Note: the PDK is modified. The flow below ran on ASAP7 with modified .lib files, in which the cells' delays, pin capacitances and power were randomly rescaled. The results are therefore not those of the original ASAP7. The other PDK files (.lef, .gds, wire RC) are unchanged.

$ cat src/rtl/serial_sub_pkg.sv
// serial_sub shared types and constants.
// Imported by the bit-serial subtractor top.
package serial_sub_pkg;

  localparam int DEF_WIDTH = 8;

  typedef enum logic [1:0] {
    IDLE = 2'd0,
    RUN  = 2'd1,
    DONE = 2'd2
  } state_e;

endpackage

$ cat src/rtl/half_sub.sv
// Half subtractor: diff = x - y, borrow out when x < y.
// Two of these plus an OR make the per-bit full subtractor.
module half_sub (
  input  logic x,
  input  logic y,
  output logic diff,
  output logic bout
);

  assign diff = x ^ y;
  assign bout = ~x & y;

endmodule

$ cat src/rtl/serial_sub.sv
// Bit-serial unsigned subtractor, LSB first, registered borrow.
// start/busy/done handshake; d and bo held until the next launch.
module serial_sub
  import serial_sub_pkg::*;
#(
  parameter int WIDTH = DEF_WIDTH
) (
  input  logic             clk,
  input  logic             rst,
  input  logic             start,
  input  logic [WIDTH-1:0] a,
  input  logic [WIDTH-1:0] b,
  output logic             busy,
  output logic             done,
  output logic [WIDTH-1:0] d,
  output logic             bo
);

  localparam int CNT_W = $clog2(WIDTH);
  localparam logic [CNT_W-1:0] LAST = CNT_W'(WIDTH - 1);

  state_e           state_q, state_d;
  logic [WIDTH-1:0] a_q, a_d;
  logic [WIDTH-1:0] b_q, b_d;
  logic [WIDTH-1:0] sh_q, sh_d;
  logic [WIDTH-1:0] d_q, d_d;
  logic [CNT_W-1:0] cnt_q, cnt_d;
  logic             br_q, br_d;
  logic             bo_q, bo_d;

  logic diff1, bout1;
  logic diff, bout2;
  logic bnext;

  half_sub u_hs0 (
    .x    (a_q[0]),
    .y    (b_q[0]),
    .diff (diff1),
    .bout (bout1)
  );

  half_sub u_hs1 (
    .x    (diff1),
    .y    (br_q),
    .diff (diff),
    .bout (bout2)
  );

  assign bnext = bout1 | bout2;

  always_ff @(posedge clk or posedge rst) begin
    if (rst) begin
      state_q <= IDLE;
      a_q     <= '0;
      b_q     <= '0;
      sh_q    <= '0;
      d_q     <= '0;
      cnt_q   <= '0;
      br_q    <= 1'b0;
      bo_q    <= 1'b0;
    end else begin
      state_q <= state_d;
      a_q     <= a_d;
      b_q     <= b_d;
      sh_q    <= sh_d;
      d_q     <= d_d;
      cnt_q   <= cnt_d;
      br_q    <= br_d;
      bo_q    <= bo_d;
    end
  end

  always_comb begin
    state_d = state_q;
    a_d     = a_q;
    b_d     = b_q;
    sh_d    = sh_q;
    d_d     = d_q;
    cnt_d   = cnt_q;
    br_d    = br_q;
    bo_d    = bo_q;
    unique case (state_q)
      IDLE, DONE: begin
        if (start) begin
          a_d     = a;
          b_d     = b;
          sh_d    = '0;
          cnt_d   = '0;
          br_d    = 1'b0;
          state_d = RUN;
        end else begin
          state_d = IDLE;
        end
      end
      RUN: begin
        a_d  = a_q >> 1;
        b_d  = b_q >> 1;
        sh_d = {diff, sh_q[WIDTH-1:1]};
        br_d = bnext;
        if (cnt_q == LAST) begin
          // Result registers load on the final bit so DONE sees them.
          d_d     = {diff, sh_q[WIDTH-1:1]};
          bo_d    = bnext;
          state_d = DONE;
        end else begin
          cnt_d = cnt_q + 1'b1;
        end
      end
      default: state_d = IDLE;
    endcase
  end

  assign busy = (state_q == RUN);
  assign done = (state_q == DONE);
  assign d    = d_q;
  assign bo   = bo_q;

endmodule

$ cat config.mk
export PLATFORM = asap7
export DESIGN_NAME = serial_sub
export DESIGN_NICKNAME = d
export VERILOG_FILES = /design/src/rtl/serial_sub_pkg.sv /design/src/rtl/half_sub.sv /design/src/rtl/serial_sub.sv
export SDC_FILE = /design/constraint.sdc
export NUM_CORES = 1
export LEC_CHECK = 0
export ABC_AREA = 1
export BUFFER_PORTS_ARGS = -buffer_cell BUFx2_ASAP7_75t_R
export CAP_MARGIN = 20
export CORE_MARGIN = 1
export CORE_UTILIZATION = 35
export CORNER = WC
export DETAILED_ROUTE_END_ITERATION = 12
export PLACE_DENSITY = 0.55
export SYNTH_ARGS = -nofsm -noshare
export SYNTH_HDL_FRONTEND = slang
export SYNTH_SLANG_ARGS = --single-unit
export WC_NLDM_LIB_FILES = /design/modified/asap7sc7p5t_AO_RVT_SS_nldm_211120.lib /design/modified/asap7sc7p5t_INVBUF_RVT_SS_nldm_220122.lib /design/modified/asap7sc7p5t_OA_RVT_SS_nldm_211120.lib /design/modified/asap7sc7p5t_SIMPLE_RVT_SS_nldm_211120.lib /design/modified/asap7sc7p5t_SEQ_RVT_SS_nldm_220123.lib
$ cat constraint.sdc
# times in ps, capacitances in fF
create_clock -name clk -period 510 [get_ports clk]
set_clock_uncertainty 15 [all_clocks]
set_input_delay 0 -clock clk [delete_from_list [all_inputs] [get_ports clk]]
set_output_delay 0 -clock clk [all_outputs]
set_load 10 [all_outputs]
$ cat asap7_excerpts/config.mk
# Some lines of asap7/config.mk
# The design's config.mk overrides what is set with ?=.
export DONT_USE_CELLS          = *x1p*_ASAP7* *xp*_ASAP7*
export DONT_USE_CELLS          += SDF* ICG*
export IO_PLACER_H             ?= M4
export IO_PLACER_V             ?= M5
export PLACE_DENSITY ?= 0.60
export MIN_ROUTING_LAYER       ?= M2
export MIN_CLK_ROUTING_LAYER   ?= M4
export MAX_ROUTING_LAYER       ?= M7
$ cat asap7_excerpts/tech.lef
# Some lines of asap7/lef/asap7_tech_1x_201209.lef
LAYER M1
  TYPE ROUTING ;
  DIRECTION VERTICAL ;
  PITCH 0.036 ;
  WIDTH 0.018 ;
END M1
LAYER M2
  TYPE ROUTING ;
  DIRECTION HORIZONTAL ;
  WIDTH 0.018 ;
  PITCH 0.045 0.036 ;
END M2
LAYER M3
  TYPE ROUTING ;
  DIRECTION VERTICAL ;
  PITCH 0.036 ;
  WIDTH 0.018 ;
END M3
LAYER M4
  TYPE ROUTING ;
  DIRECTION HORIZONTAL ;
  PITCH 0.048 ;
  WIDTH 0.024 ;
END M4
LAYER M5
  TYPE ROUTING ;
  DIRECTION VERTICAL ;
  PITCH 0.048 ;
  WIDTH 0.024 ;
END M5
LAYER M6
  TYPE ROUTING ;
  DIRECTION HORIZONTAL ;
  PITCH 0.064 ;
  WIDTH 0.032 ;
END M6
LAYER M7
  TYPE ROUTING ;
  DIRECTION VERTICAL ;
  PITCH 0.064 ;
  WIDTH 0.032 ;
  TYPE ROUTING ;
  DIRECTION VERTICAL ;
END M7
# Some lines of asap7/lef/asap7sc7p5t_28_R_1x_220121a.lef
SITE asap7sc7p5t
  CLASS CORE ;
  SIZE 0.054 BY 0.270 ;
END asap7sc7p5t
$ cat asap7_excerpts/setRC.tcl
# Some lines of asap7/setRC.tcl
# kohm/um and fF/um, for estimates until the routed wires are extracted.
set_layer_rc -layer M2 -resistance 4.62311E-02 -capacitance 1.84542E-01
set_layer_rc -layer M3 -resistance 3.63251E-02 -capacitance 1.53955E-01
set_layer_rc -layer M4 -resistance 2.03083E-02 -capacitance 1.89434E-01
set_layer_rc -layer M5 -resistance 1.93005E-02 -capacitance 1.71593E-01
set_layer_rc -layer M6 -resistance 1.18619E-02 -capacitance 1.76146E-01
set_layer_rc -layer M7 -resistance 1.25311E-02 -capacitance 1.47030E-01
set_wire_rc -signal -resistance 3.23151E-02 -capacitance 1.73323E-01
set_wire_rc -clock -resistance 5.13971E-02 -capacitance 1.44549E-01
$ cat asap7_excerpts/modified/cells.lib
/* modified .lib: these are not the original PDK's values */
/* An excerpt, not the whole library; the values are the modified ones that the flow read. It holds,
   for a selection of cell families, the type with the most total area after synthesis. It also
   covers part of the worst setup path after layout. Some of that path's arcs have their delay
   table, with only the index points near the path's slews and loads. Of an arc's conditions, only
   those that set its delay on the path are kept. Further tables are examples, with their first few
   index points only. Units and nominal conditions, the same in each file, are given once. Other
   cells, attributes and tables are omitted. */
/* /design/modified/asap7sc7p5t_AO_RVT_SS_nldm_211120.lib (modified) */
library (asap7sc7p5t_AO_RVT_SS_nldm_211120) {
  delay_model : table_lookup;
  capacitive_load_unit (1,ff);
  leakage_power_unit : "1pW";
  time_unit : "1ps";
  voltage_unit : "1V";
  input_threshold_pct_fall : 50;
  input_threshold_pct_rise : 50;
  nom_voltage : 0.63;
  output_threshold_pct_fall : 50;
  output_threshold_pct_rise : 50;
  slew_lower_threshold_pct_fall : 10;
  slew_lower_threshold_pct_rise : 10;
  slew_upper_threshold_pct_fall : 90;
  slew_upper_threshold_pct_rise : 90;
  lu_table_template (delay_template_7x7_x1) {
    variable_1 : input_net_transition;
    variable_2 : total_output_net_capacitance;
  }
  power_lut_template (power_template_7x7_x1) {
    variable_1 : input_transition_time;
    variable_2 : total_output_net_capacitance;
  }
  cell (AOI22x1_ASAP7_75t_R) {
    area : 0.1458;
    leakage_power () {
      value : 1040.84;
    }
    pin (Y) {
      direction : output;
      function : "(!A1 * !B1) + (!A1 * !B2) + (!A2 * !B1) + (!A2 * !B2)";
      max_capacitance : 46.08;
      timing () {
        related_pin : "A1";
        timing_sense : negative_unate;
        timing_type : combinational;
        cell_rise (delay_template_7x7_x1) {
          index_1 ("5, 10, 20");
          index_2 ("0.72, 1.44");
          values ( \
            "25.0476, 31.7807", \
            "27.268, 33.8669", \
            "31.638, 38.1441" \
          );
        }
      }
      internal_power () {
        related_pin : "B2";
        when : "(!A1 * !A2 * B1)";
        rise_power (power_template_7x7_x1) {
          index_1 ("5, 10, 20");
          index_2 ("0.72, 1.44, 2.88");
          values ( \
            "0.455675, 0.458658, 0.46112", \
            "0.449364, 0.453331, 0.458084", \
            "0.441527, 0.445908, 0.451776" \
          );
        }
      }
    }
    pin (A1) {
      direction : input;
      capacitance : 0.967903;
    }
    pin (A2) {
      direction : input;
      capacitance : 1.09965;
    }
    pin (B1) {
      direction : input;
      capacitance : 0.883105;
    }
    pin (B2) {
      direction : input;
      capacitance : 1.01758;
    }
  }
}
/* /design/modified/asap7sc7p5t_INVBUF_RVT_SS_nldm_220122.lib (modified) */
library (asap7sc7p5t_INVBUF_RVT_SS_nldm_211120) {
  lu_table_template (delay_template_7x7_x1) {
    variable_1 : input_net_transition;
    variable_2 : total_output_net_capacitance;
  }
  cell (BUFx12f_ASAP7_75t_R) {
    area : 0.26244;
    leakage_power () {
      value : 5884.01;
    }
    pin (Y) {
      direction : output;
      function : "A";
      max_capacitance : 368.64;
      timing () {
        related_pin : "A";
        timing_sense : positive_unate;
        timing_type : combinational;
        cell_rise (delay_template_7x7_x1) {
          index_1 ("5, 10");
          index_2 ("5.76, 11.52, 23.04");
          values ( \
            "22.3824, 26.5956, 34.022", \
            "24.4184, 28.6328, 36.0548" \
          );
        }
      }
    }
    pin (A) {
      direction : input;
      capacitance : 2.08876;
    }
  }
  cell (INVx1_ASAP7_75t_R) {
    area : 0.04374;
    leakage_power () {
      value : 495.011;
    }
    pin (Y) {
      direction : output;
      function : "!A";
      max_capacitance : 46.08;
    }
    pin (A) {
      direction : input;
      capacitance : 0.677156;
    }
  }
  cell (INVx4_ASAP7_75t_R) {
    area : 0.08748;
    pin (Y) {
      direction : output;
      function : "!A";
      max_capacitance : 184.32;
      timing () {
        related_pin : "A";
        timing_sense : negative_unate;
        timing_type : combinational;
        cell_rise (delay_template_7x7_x1) {
          index_1 ("80, 160");
          index_2 ("2.88, 5.76");
          values ( \
            "32.7019, 45.0926", \
            "42.7594, 59.6385" \
          );
        }
      }
    }
    pin (A) {
      direction : input;
      capacitance : 2.54;
    }
  }
}
/* /design/modified/asap7sc7p5t_OA_RVT_SS_nldm_211120.lib (modified) */
library (asap7sc7p5t_OA_RVT_SS_nldm_211120) {
  lu_table_template (delay_template_7x7_x1) {
    variable_1 : input_net_transition;
    variable_2 : total_output_net_capacitance;
  }
  power_lut_template (power_template_7x7_x1) {
    variable_1 : input_transition_time;
    variable_2 : total_output_net_capacitance;
  }
  cell (OAI21x1_ASAP7_75t_R) {
    area : 0.11664;
    leakage_power () {
      value : 725.5;
    }
    pin (Y) {
      direction : output;
      function : "(!A1 * !A2) + (!B)";
      max_capacitance : 46.08;
      internal_power () {
        related_pin : "B";
        when : "(!A1 * A2)";
        rise_power (power_template_7x7_x1) {
          index_1 ("5, 10, 20");
          index_2 ("0.72, 1.44, 2.88");
          values ( \
            "0.200441, 0.202949, 0.20515", \
            "0.196878, 0.199381, 0.202929", \
            "0.192073, 0.195444, 0.197809" \
          );
        }
      }
    }
    pin (A1) {
      direction : input;
      capacitance : 0.894569;
    }
    pin (A2) {
      direction : input;
      capacitance : 0.760699;
    }
    pin (B) {
      direction : input;
      capacitance : 1.01578;
    }
  }
  cell (OAI22x1_ASAP7_75t_R) {
    area : 0.1458;
    pin (Y) {
      direction : output;
      function : "(!A1 * !A2) + (!B1 * !B2)";
      max_capacitance : 46.08;
      timing () {
        related_pin : "A1";
        timing_sense : negative_unate;
        timing_type : combinational;
        when : "(!A2 * B1 * !B2)";
        cell_fall (delay_template_7x7_x1) {
          index_1 ("80, 160");
          index_2 ("0.72, 1.44, 2.88");
          values ( \
            "38.2422, 45.2846, 56.7079", \
            "51.2485, 60.5728, 76.2271" \
          );
        }
      }
    }
    pin (A1) {
      direction : input;
      capacitance : 0.858145;
    }
    pin (A2) {
      direction : input;
      capacitance : 0.978567;
    }
    pin (B1) {
      direction : input;
      capacitance : 0.783151;
    }
    pin (B2) {
      direction : input;
      capacitance : 0.903469;
    }
  }
}
/* /design/modified/asap7sc7p5t_SIMPLE_RVT_SS_nldm_211120.lib (modified) */
library (asap7sc7p5t_SIMPLE_RVT_SS_nldm_211120) {
  lu_table_template (delay_template_7x7_x1) {
    variable_1 : input_net_transition;
    variable_2 : total_output_net_capacitance;
  }
  cell (AND2x4_ASAP7_75t_R) {
    area : 0.1458;
    pin (Y) {
      direction : output;
      function : "(A * B)";
      max_capacitance : 184.32;
      timing () {
        related_pin : "B";
        timing_sense : positive_unate;
        timing_type : combinational;
        cell_rise (delay_template_7x7_x1) {
          index_1 ("10, 20, 40");
          index_2 ("11.52, 23.04, 46.08");
          values ( \
            "43.0742, 61.5604, 97.9418", \
            "46.3355, 64.8156, 101.206", \
            "52.3526, 70.8615, 107.246" \
          );
        }
      }
    }
    pin (A) {
      direction : input;
      capacitance : 0.962341;
    }
    pin (B) {
      direction : input;
      capacitance : 0.924022;
    }
  }
  cell (AND3x1_ASAP7_75t_R) {
    area : 0.08748;
    leakage_power () {
      value : 964.992;
    }
    pin (Y) {
      direction : output;
      function : "(A * B * C)";
      max_capacitance : 46.08;
    }
    pin (A) {
      direction : input;
      capacitance : 0.554155;
    }
    pin (B) {
      direction : input;
      capacitance : 0.516244;
    }
    pin (C) {
      direction : input;
      capacitance : 0.515446;
    }
  }
  cell (FAx1_ASAP7_75t_R) {
    area : 0.20412;
    leakage_power () {
      value : 1207.11;
    }
    pin (CON) {
      direction : output;
      function : "(!A * !B) + (!A * !CI) + (!B * !CI)";
      max_capacitance : 46.08;
      timing () {
        related_pin : "A";
        timing_sense : negative_unate;
        timing_type : combinational;
        cell_rise (delay_template_7x7_x1) {
          index_1 ("5, 10, 20");
          index_2 ("0.72, 1.44, 2.88");
          values ( \
            "38.3118, 50.5681, 74.8749", \
            "40.5497, 52.8436, 77.2085", \
            "44.5027, 56.8403, 81.1824" \
          );
        }
      }
    }
    pin (SN) {
      direction : output;
      function : "(A * B * !CI) + (A * !B * CI) + (!A * B * CI) + (!A * !B * !CI)";
      max_capacitance : 46.08;
    }
    pin (A) {
      direction : input;
      capacitance : 1.47965;
    }
    pin (B) {
      direction : input;
      capacitance : 1.619;
    }
    pin (CI) {
      direction : input;
      capacitance : 1.22857;
    }
  }
  cell (NAND2x1_ASAP7_75t_R) {
    area : 0.08748;
    leakage_power () {
      value : 693.532;
    }
    pin (Y) {
      direction : output;
      function : "(!A) + (!B)";
      max_capacitance : 46.08;
      timing () {
        related_pin : "A";
        timing_sense : negative_unate;
        timing_type : combinational;
        cell_rise (delay_template_7x7_x1) {
          index_1 ("5, 10, 20");
          index_2 ("0.72, 1.44, 2.88");
          values ( \
            "21.5876, 28.4327, 41.8345", \
            "23.9588, 30.8627, 44.3201", \
            "29.0607, 35.9227, 49.3806" \
          );
        }
      }
    }
    pin (A) {
      direction : input;
      capacitance : 1.19312;
    }
    pin (B) {
      direction : input;
      capacitance : 1.19253;
    }
  }
  cell (NOR2x1_ASAP7_75t_R) {
    area : 0.08748;
    leakage_power () {
      value : 649.214;
    }
    pin (Y) {
      direction : output;
      function : "(!A * !B)";
      max_capacitance : 46.08;
    }
    pin (A) {
      direction : input;
      capacitance : 1.18466;
    }
    pin (B) {
      direction : input;
      capacitance : 1.20412;
    }
  }
  cell (NOR2x2_ASAP7_75t_R) {
    area : 0.1458;
    pin (Y) {
      direction : output;
      function : "(!A * !B)";
      max_capacitance : 92.16;
      timing () {
        related_pin : "B";
        timing_sense : negative_unate;
        timing_type : combinational;
        cell_fall (delay_template_7x7_x1) {
          index_1 ("40, 80, 160");
          index_2 ("5.76, 11.52");
          values ( \
            "35.1222, 49.6304", \
            "47.96, 65.3691", \
            "66.2924, 90.3633" \
          );
        }
      }
    }
    pin (A) {
      direction : input;
      capacitance : 2.28076;
    }
    pin (B) {
      direction : input;
      capacitance : 2.4283;
    }
  }
  cell (OR3x1_ASAP7_75t_R) {
    area : 0.08748;
    leakage_power () {
      value : 492.713;
    }
    pin (Y) {
      direction : output;
      function : "(A) + (B) + (C)";
      max_capacitance : 46.08;
      timing () {
        related_pin : "A";
        timing_sense : positive_unate;
        timing_type : combinational;
        cell_rise (delay_template_7x7_x1) {
          index_1 ("5, 10, 20");
          index_2 ("0.72, 1.44");
          values ( \
            "18.0958, 22.68", \
            "19.7362, 24.3431", \
            "23.0078, 27.5902" \
          );
        }
      }
    }
    pin (A) {
      direction : input;
      capacitance : 0.532704;
    }
    pin (B) {
      direction : input;
      capacitance : 0.495576;
    }
    pin (C) {
      direction : input;
      capacitance : 0.496081;
    }
  }
  cell (TIEHIx1_ASAP7_75t_R) {
    area : 0.04374;
    leakage_power () {
      value : 0.84639;
    }
    pin (H) {
      direction : output;
      function : "1";
    }
  }
  cell (XOR2x2_ASAP7_75t_R) {
    area : 0.16038;
    leakage_power () {
      value : 1744.51;
    }
    pin (Y) {
      direction : output;
      function : "(A * !B) + (!A * B)";
      max_capacitance : 92.16;
      timing () {
        related_pin : "A";
        timing_sense : positive_unate;
        timing_type : combinational;
        when : "!B";
        cell_rise (delay_template_7x7_x1) {
          index_1 ("5, 10");
          index_2 ("1.44, 2.88, 5.76");
          values ( \
            "28.509, 33.7784, 42.8577", \
            "29.7661, 35.0243, 44.0971" \
          );
        }
      }
    }
    pin (A) {
      direction : input;
      capacitance : 0.999761;
    }
    pin (B) {
      direction : input;
      capacitance : 1.06336;
    }
  }
}
/* /design/modified/asap7sc7p5t_SEQ_RVT_SS_nldm_220123.lib (modified) */
library (asap7sc7p5t_SEQ_RVT_SS_nldm_220123) {
  lu_table_template (delay_template_7x7) {
    variable_1 : input_net_transition;
    variable_2 : total_output_net_capacitance;
  }
  power_lut_template (passive_power_template_7x1) {
    variable_1 : input_transition_time;
  }
  cell (DFFASRHQNx1_ASAP7_75t_R) {
    area : 0.37908;
    leakage_power () {
      value : 2002.19;
    }
    pin (QN) {
      direction : output;
      function : "IQN";
      max_capacitance : 46.08;
      timing () {
        related_pin : "CLK";
        timing_sense : non_unate;
        timing_type : rising_edge;
        cell_fall (delay_template_7x7) {
          index_1 ("20, 40, 80");
          index_2 ("2.88, 5.76");
          values ( \
            "115.999, 137.777", \
            "123.328, 145.091", \
            "135.044, 156.829" \
          );
        }
      }
    }
    pin (CLK) {
      direction : input;
      capacitance : 0.520778;
      internal_power () {
        when : "(!D * !RESETN * !SETN * !QN)";
        rise_power (passive_power_template_7x1) {
          index_1 ("5, 10, 20");
          values ( \
            "0.169814, 0.168557, 0.166565" \
          );
        }
      }
    }
    pin (D) {
      direction : input;
      capacitance : 0.633373;
    }
    pin (RESETN) {
      direction : input;
      capacitance : 0.84483;
    }
    pin (SETN) {
      direction : input;
      capacitance : 1.23169;
    }
    ff (IQN,IQNN) {
      clear : "!SETN";
      clocked_on : "CLK";
      next_state : "!D";
      preset : "!RESETN";
    }
  }
}
Results with the modified .lib:
# == Yosys cells after proc, flatten, opt, wreduce, memory -nomap -nowiden ==
# Cells that the tools add are included.
# classes
addsub,1
eq_ne,6
muxes,14
bitwise,7
reduce_logical,6
# ops
op,n
$pmux W8 S2,3
$mux W8,3
$mux W3,2
$pmux W3 S2,1
$ne A2 B2 Y1 const B,2
$pmux W2 S2,1
$reduce_and A2 Y1,2
$add A3 B1 Y3 const B,1
$eq A3 B3 Y1 const B,1
$reduce_and A3 Y1,1
$and A1 B1 Y1,2
$eq A2 B1 Y1 const B,1
$eq A2 B2 Y1 const B,1
$logic_not A2 Y1,1
$mux W1,2
$mux W2,1
$ne A2 B1 Y1 const B,1
$not A1 Y1,2
$pmux W1 S2,1
$reduce_bool A2 Y1,1
$reduce_or A2 Y1,1
$xor A1 B1 Y1,2
$or A1 B1 Y1,1
# word_totals
reg_bits,39
out_inout_bits,11
elab_cells,42

# == Depth between registers and ports, before layout ==
# logic_depth
depth_word,5
ltp_mapped,6

# == Hierarchy ==
# A second synthesis with hierarchy kept.
# hier_totals
hier_cells,176
hier_area_um2,27.877
# modules_own_cells
module,n_inst,cells_per_inst,area_per_inst_um2
serial_sub,1,170,27.119
half_sub,2,3,0.379

# == Least setup slack after synthesis ==
# OpenSTA, ideal clock, no wires.
# synth_timing
kind,register to register
from,reg state_q[0]
to,reg a_q[0]
t_arrival_ps,341.6
required_time_ps,450.9
path_slack_ps,109.3
path_stages_with_launch,7
path_buffers,2
period_less_slack_ps,400.7
cell_sequence,DFFASRHQNx1 INVx4 AND2x4 BUFx12f BUFx12f AOI22x1 OAI21x1
# synth_lines
item,line_no,source
from (decl),serial_sub.sv:22,"state_e state_q, state_d;"
from (signal assigned),serial_sub.sv:62,state_q <= state_d;
$eq A2 B1 Y1 (*),n/a,
net busy,serial_sub.sv:13,"output logic busy,"
$reduce_bool A2 Y1 (no line),n/a,
$reduce_and A2 Y1 (no line),n/a,
to (signal assigned),serial_sub.sv:54,a_q <= '0;
to (signal assigned),serial_sub.sv:63,a_q <= a_d;
to (decl),serial_sub.sv:23,"logic [WIDTH-1:0] a_q, a_d;"
# The timed path passes the listed nets; every way through them passes the cells marked *.
# A chain may end at the register's enable or synchronous reset.

# == Final worst setup path ==
# layout_timing
from,reg state_q[0]
to,reg br_q
# layout_between
elab_chain_len,4
# layout_lines
item,line_no,source
$eq A2 B2 Y1 or $logic_not A2 Y1 (tied branches),serial_sub.sv:82,unique case (state_q)
$reduce_or A2 Y1,serial_sub.sv:82,
$ne A2 B2 Y1 (no line) or $reduce_bool A2 Y1 (tied branches),n/a,
$reduce_and A2 Y1 (no line),n/a,
to (signal assigned),serial_sub.sv:68,br_q <= br_d;
to (decl),serial_sub.sv:28,"logic br_q, br_d;"
# Parallel ways exist; a longest one is shown, timed or not.

# == Use of the excerpt's cells after synthesis ==
# synth_cell_usage
cell_type,n,total_area_um2
DFFASRHQNx1,38,14.405
OAI21x1,26,3.033
AOI22x1,14,2.041
INVx1,33,1.443
NAND2x1,10,0.875
AND3x1,9,0.787
BUFx12f,3,0.787
NOR2x1,4,0.350
AND2x4,2,0.292
OR3x1,3,0.262
FAx1,1,0.204
XOR2x2,1,0.160
NOR2x2,1,0.146
OAI22x1,1,0.146
INVx4,1,0.087
TIEHIx1,1,0.044
other types (9),23,2.318
all cells,171,27.381

# == Worst setup path after layout, arc by arc ==
# Loads are pin plus wire capacitance. Wire resistance can move a delay away from a plain table lookup.
# layout_launch
kind,register to register
launch_clk_at_ps,84.1
# layout_path_arcs
cell_type,arc,edges,input_wire_delay_ps,in_slew_ps,fanout,output_load_fF,cell_delay_ps
DFFASRHQNx1,CLK to QN,rise to fall,0.0,57.9,5,5.56,148.6
INVx4,A to Y,fall to rise,0.4,92.4,2,1.57,28.3
AND2x4,B to Y,rise to rise,0.1,35.3,20,22.62,67.0
NOR2x2,B to Y,rise to fall,1.3,90.6,12,9.30,61.4
INVx2,A to Y,fall to rise,0.3,71.3,15,14.35,96.6
OAI22x1,A1 to Y,rise to fall,2.4,149.8,1,0.73,49.8
# layout_capture
t_arrival_ps,540.2
required_time_ps,571.1
path_slack_ps,30.9

Results with the modified .lib:
==> out/metrics.yaml <==
min_path:
  min-delay-start: "a[4]"
  hold_class: "in -> reg"
  hold_depth: 6
  hold_path_end: "a_q[4]"
critical_path:
  critical_path_required_ps: 571
  r2r_slack_ps: 31
  crit_family: "flip-flops"
  path_max_fanout: 20
  path_class: "reg -> reg"
  r2r_end: "br_q"
  rr_startpoint: "state_q[0]"
  crit_slowest_cell: "DFFASRHQNx1"
  critical_path.cell_chain: "INVx4 > AND2x4 > NOR2x2 > INVx2 > OAI22x1"
  worst_r2r_path_depth: 5
  crit_path_end_kind: "flip-flop"
  crit_path_start_kind: "flip-flop"
  crit_arrival_ps: 540
  cp.depth: 5
  slowest_delay_ps: 149
  path_buf_inv: 2
place:
  place_hpwl_um: 304.8
  pre_cts_slack_ps: 36.51
  port_buffers: 29
  place_area_um2: 31.77
  place.gp.congestion: 0.5176
detailed_routing:
  wl_um: 452
  antenna_left: 0
  drt_iter0_markers: 58
  viasPerCell: 5.276
  wirelength_m2_um: 196
  drc: 0
  wl_per_cell_um: 1.273
  routed.top_layer: "M5"
  vias: 1873
  wl_m4_um: 21
  dr_wl_m3_um: 213
  firstDrtPassIters: 2
floorplan:
  core-area_um2: 76.05
  die_h_um: 10.84
  initial_core_util_pct: 36.00
  die_w_um: 10.84
  pin_count: 30
  fp-row-count: 32
  die-area_um2: 117.6
timing:
  slew_violations: 0
  clock.fmax_mhz: 2087
  setup_slack_ps: 30.88
  finalSetupViolCount: 0
  slew_headroom_pct: 21.59
  hold_viol_final: 0
  rsz0062_at_grt: "false"
  tns_ps: 0
  fin_crit_ps: 479.1
  worstMarginPinSlew_ps: 250.9
  period_share_pct: 93.94
outcome:
  outcome: "finished, final reports clean"
clock_tree:
  clock-root-buffer: "BUFx2"
  htreeDepth: 2
  clk_path_buf_depth: 2
  clock-sinks: 38
  cts.clk_slew.worst_paths_ps: 60
  cts_tree: "built"
  numCtsBuffers: 5
  insertion_delay_ps: 85
yosys:
  synth_top_area_cell: "DFFASRHQNx1"
  syn_area_um2: 27.38
  syn_area_per_cell_um2: 0.1601
  synth_seq_cells: 38
  ys_types: 25
  yosysSeqAreaShare_pct: 52.61
  synth_area_leaders: "DFFASRHQNx1 53%, OAI21x1 11%, AOI22x1 7.5%"
  synthesis.instances: 171
  yosys_warnings: 1
  synth.top_cell.area_share_pct: 52.61
power:
  power_density_nw_per_um2: 9849
  p_leak_nw: 163.4
  irDropWorstVdd_mv: 2.602
finish:
  design_area_um2: 36.28
  fillers: 460
  fin_nets: 311
  n_antenna_cell: 0
  area_growth_syn_to_layout_pct: 32.48
  drive_gt1_share_pct: 35.74
grt:
  grt_max_degree: 39
  grt_first_pass_wirelength_um: 795
  grt_usage_pct: 5.074
  grt_pass1_vias: 1844
  grt-ovfl-total: 0
run:
  max_cap_violations: 0
-- cell usage in the layout, fill, tap and decap left out, types with 4 or more instances in the layout --
cell         synthesis  routed
BUFx2                3      88
DFFASRHQNx1         38      38
TIEHIx1              1      38
INVx1               33      32
OAI21x1             26      26
AOI22x1             14      14
NAND2x1             10      10
AO21x1              10      10
AND3x1               9       9
NOR2x1               4       4
-- per-layer routing --
layer	global-route usage (%)	vias to the layer above
M1	-	744
M2	12.08	1040
M3	9.285	65
M4	1.571	24
M5	2.083	0
M6	0	0
M7	0	-
-- flip-flops by register name, indices dropped and copies added (netlist names) --
| signal | count |
|---|---|
| d | 8 |
| bo | 1 |
| b_q | 8 |
| br_q | 1 |
| cnt_q | 3 |
| a_q | 8 |
| sh_q | 7 |
| state_q | 2 |
-- worst max path at each step --
stage | start | endpoint | slack (ps)
6_report | state_q[0] | br_q | 31
5_1_grt | state_q[0] | br_q | 11
4_1_cts | state_q[0] | br_q | 27
3_5_place_dp | state_q[0] | br_q | 37
3_3_place_gp | state_q[0] | br_q | 41
2_1_floorplan | state_q[0] | a_q[0] | 109
-- where the power goes --
part | switching, mW | internal (mW)
logic | 0.118 | 0.0882
registers | 0.0267 | 0.0858
clock network | 0.0231 | 0.0152
total | 0.168 | 0.189
-- cell type report --
type                    count  area (µm²)  area share, %
well taps                  64       1.866          5.145
repair buffers             86       6.313          17.40
multi-input cells          87       9.842          27.13
flip-flops and latches     38       14.41          39.71
tie cells                  38       1.662          4.582
inverters                  35       1.618          4.461
clock buffers               7      0.5686          1.568
-- cell families after synthesis --
logic type | after synthesis | share of synthesized area, %
compound gates | 52 | 22.68
xor+xnor | 1 | 0.5857
fa+ha+maj | 1 | 0.7455
buf+inv | 45 | 11.29
flops | 38 | 52.61
other cells | 1 | 0.1597
simple gates | 33 | 11.93
-- synth_stat cells --
cell	instances
AOI22x1	14
NOR2x1	4
NOR3x2	1
TIEHIx1	1
OAI22x1	1
AND2x2	3
FAx1	1
NOR2x2	1
BUFx12f	3
OAI21x1	26
DFFASRHQNx1	38
BUFx5	1
INVx2	1
NAND2x1	10
AO21x1	10
AOI21x1	1
BUFx2	3
OR3x1	3
BUFx6f	2
XOR2x2	1
BUFx3	1
AND2x4	2
INVx1	33
AND3x1	9
INVx4	1
-- through the flow --
step	utilization [%]	std cells	total power [mW]	hold WS [ps]
global route	47.70	355	0.3736	5.778
detailed placement	41.78	294	0.3024	32.90
CTS	47.70	355	0.3599	4.427
finish	47.70	355	0.3573	8.529
floorplan	-	208	0.2956	0.1464
global placement	41.78	294	0.3014	32.09
-- what timing repair did --
item	4_1_cts	5_1_grt
setup endpoints to repair	0	0
setup buffers	0	0
gates resized for setup	0	0
endpoints found under the hold margin	57	0
hold buffers	54	0
-- worst register-to-register path: cells and delay by family (launching register included) --
kind                   cells  stage delay (ps)
DFF                        1              149
AOI/OAI and AO/OA          1               52
and+or+nand+nor            2              130
buffers and inverters      2              126
(Power assumes the default switching activity.)
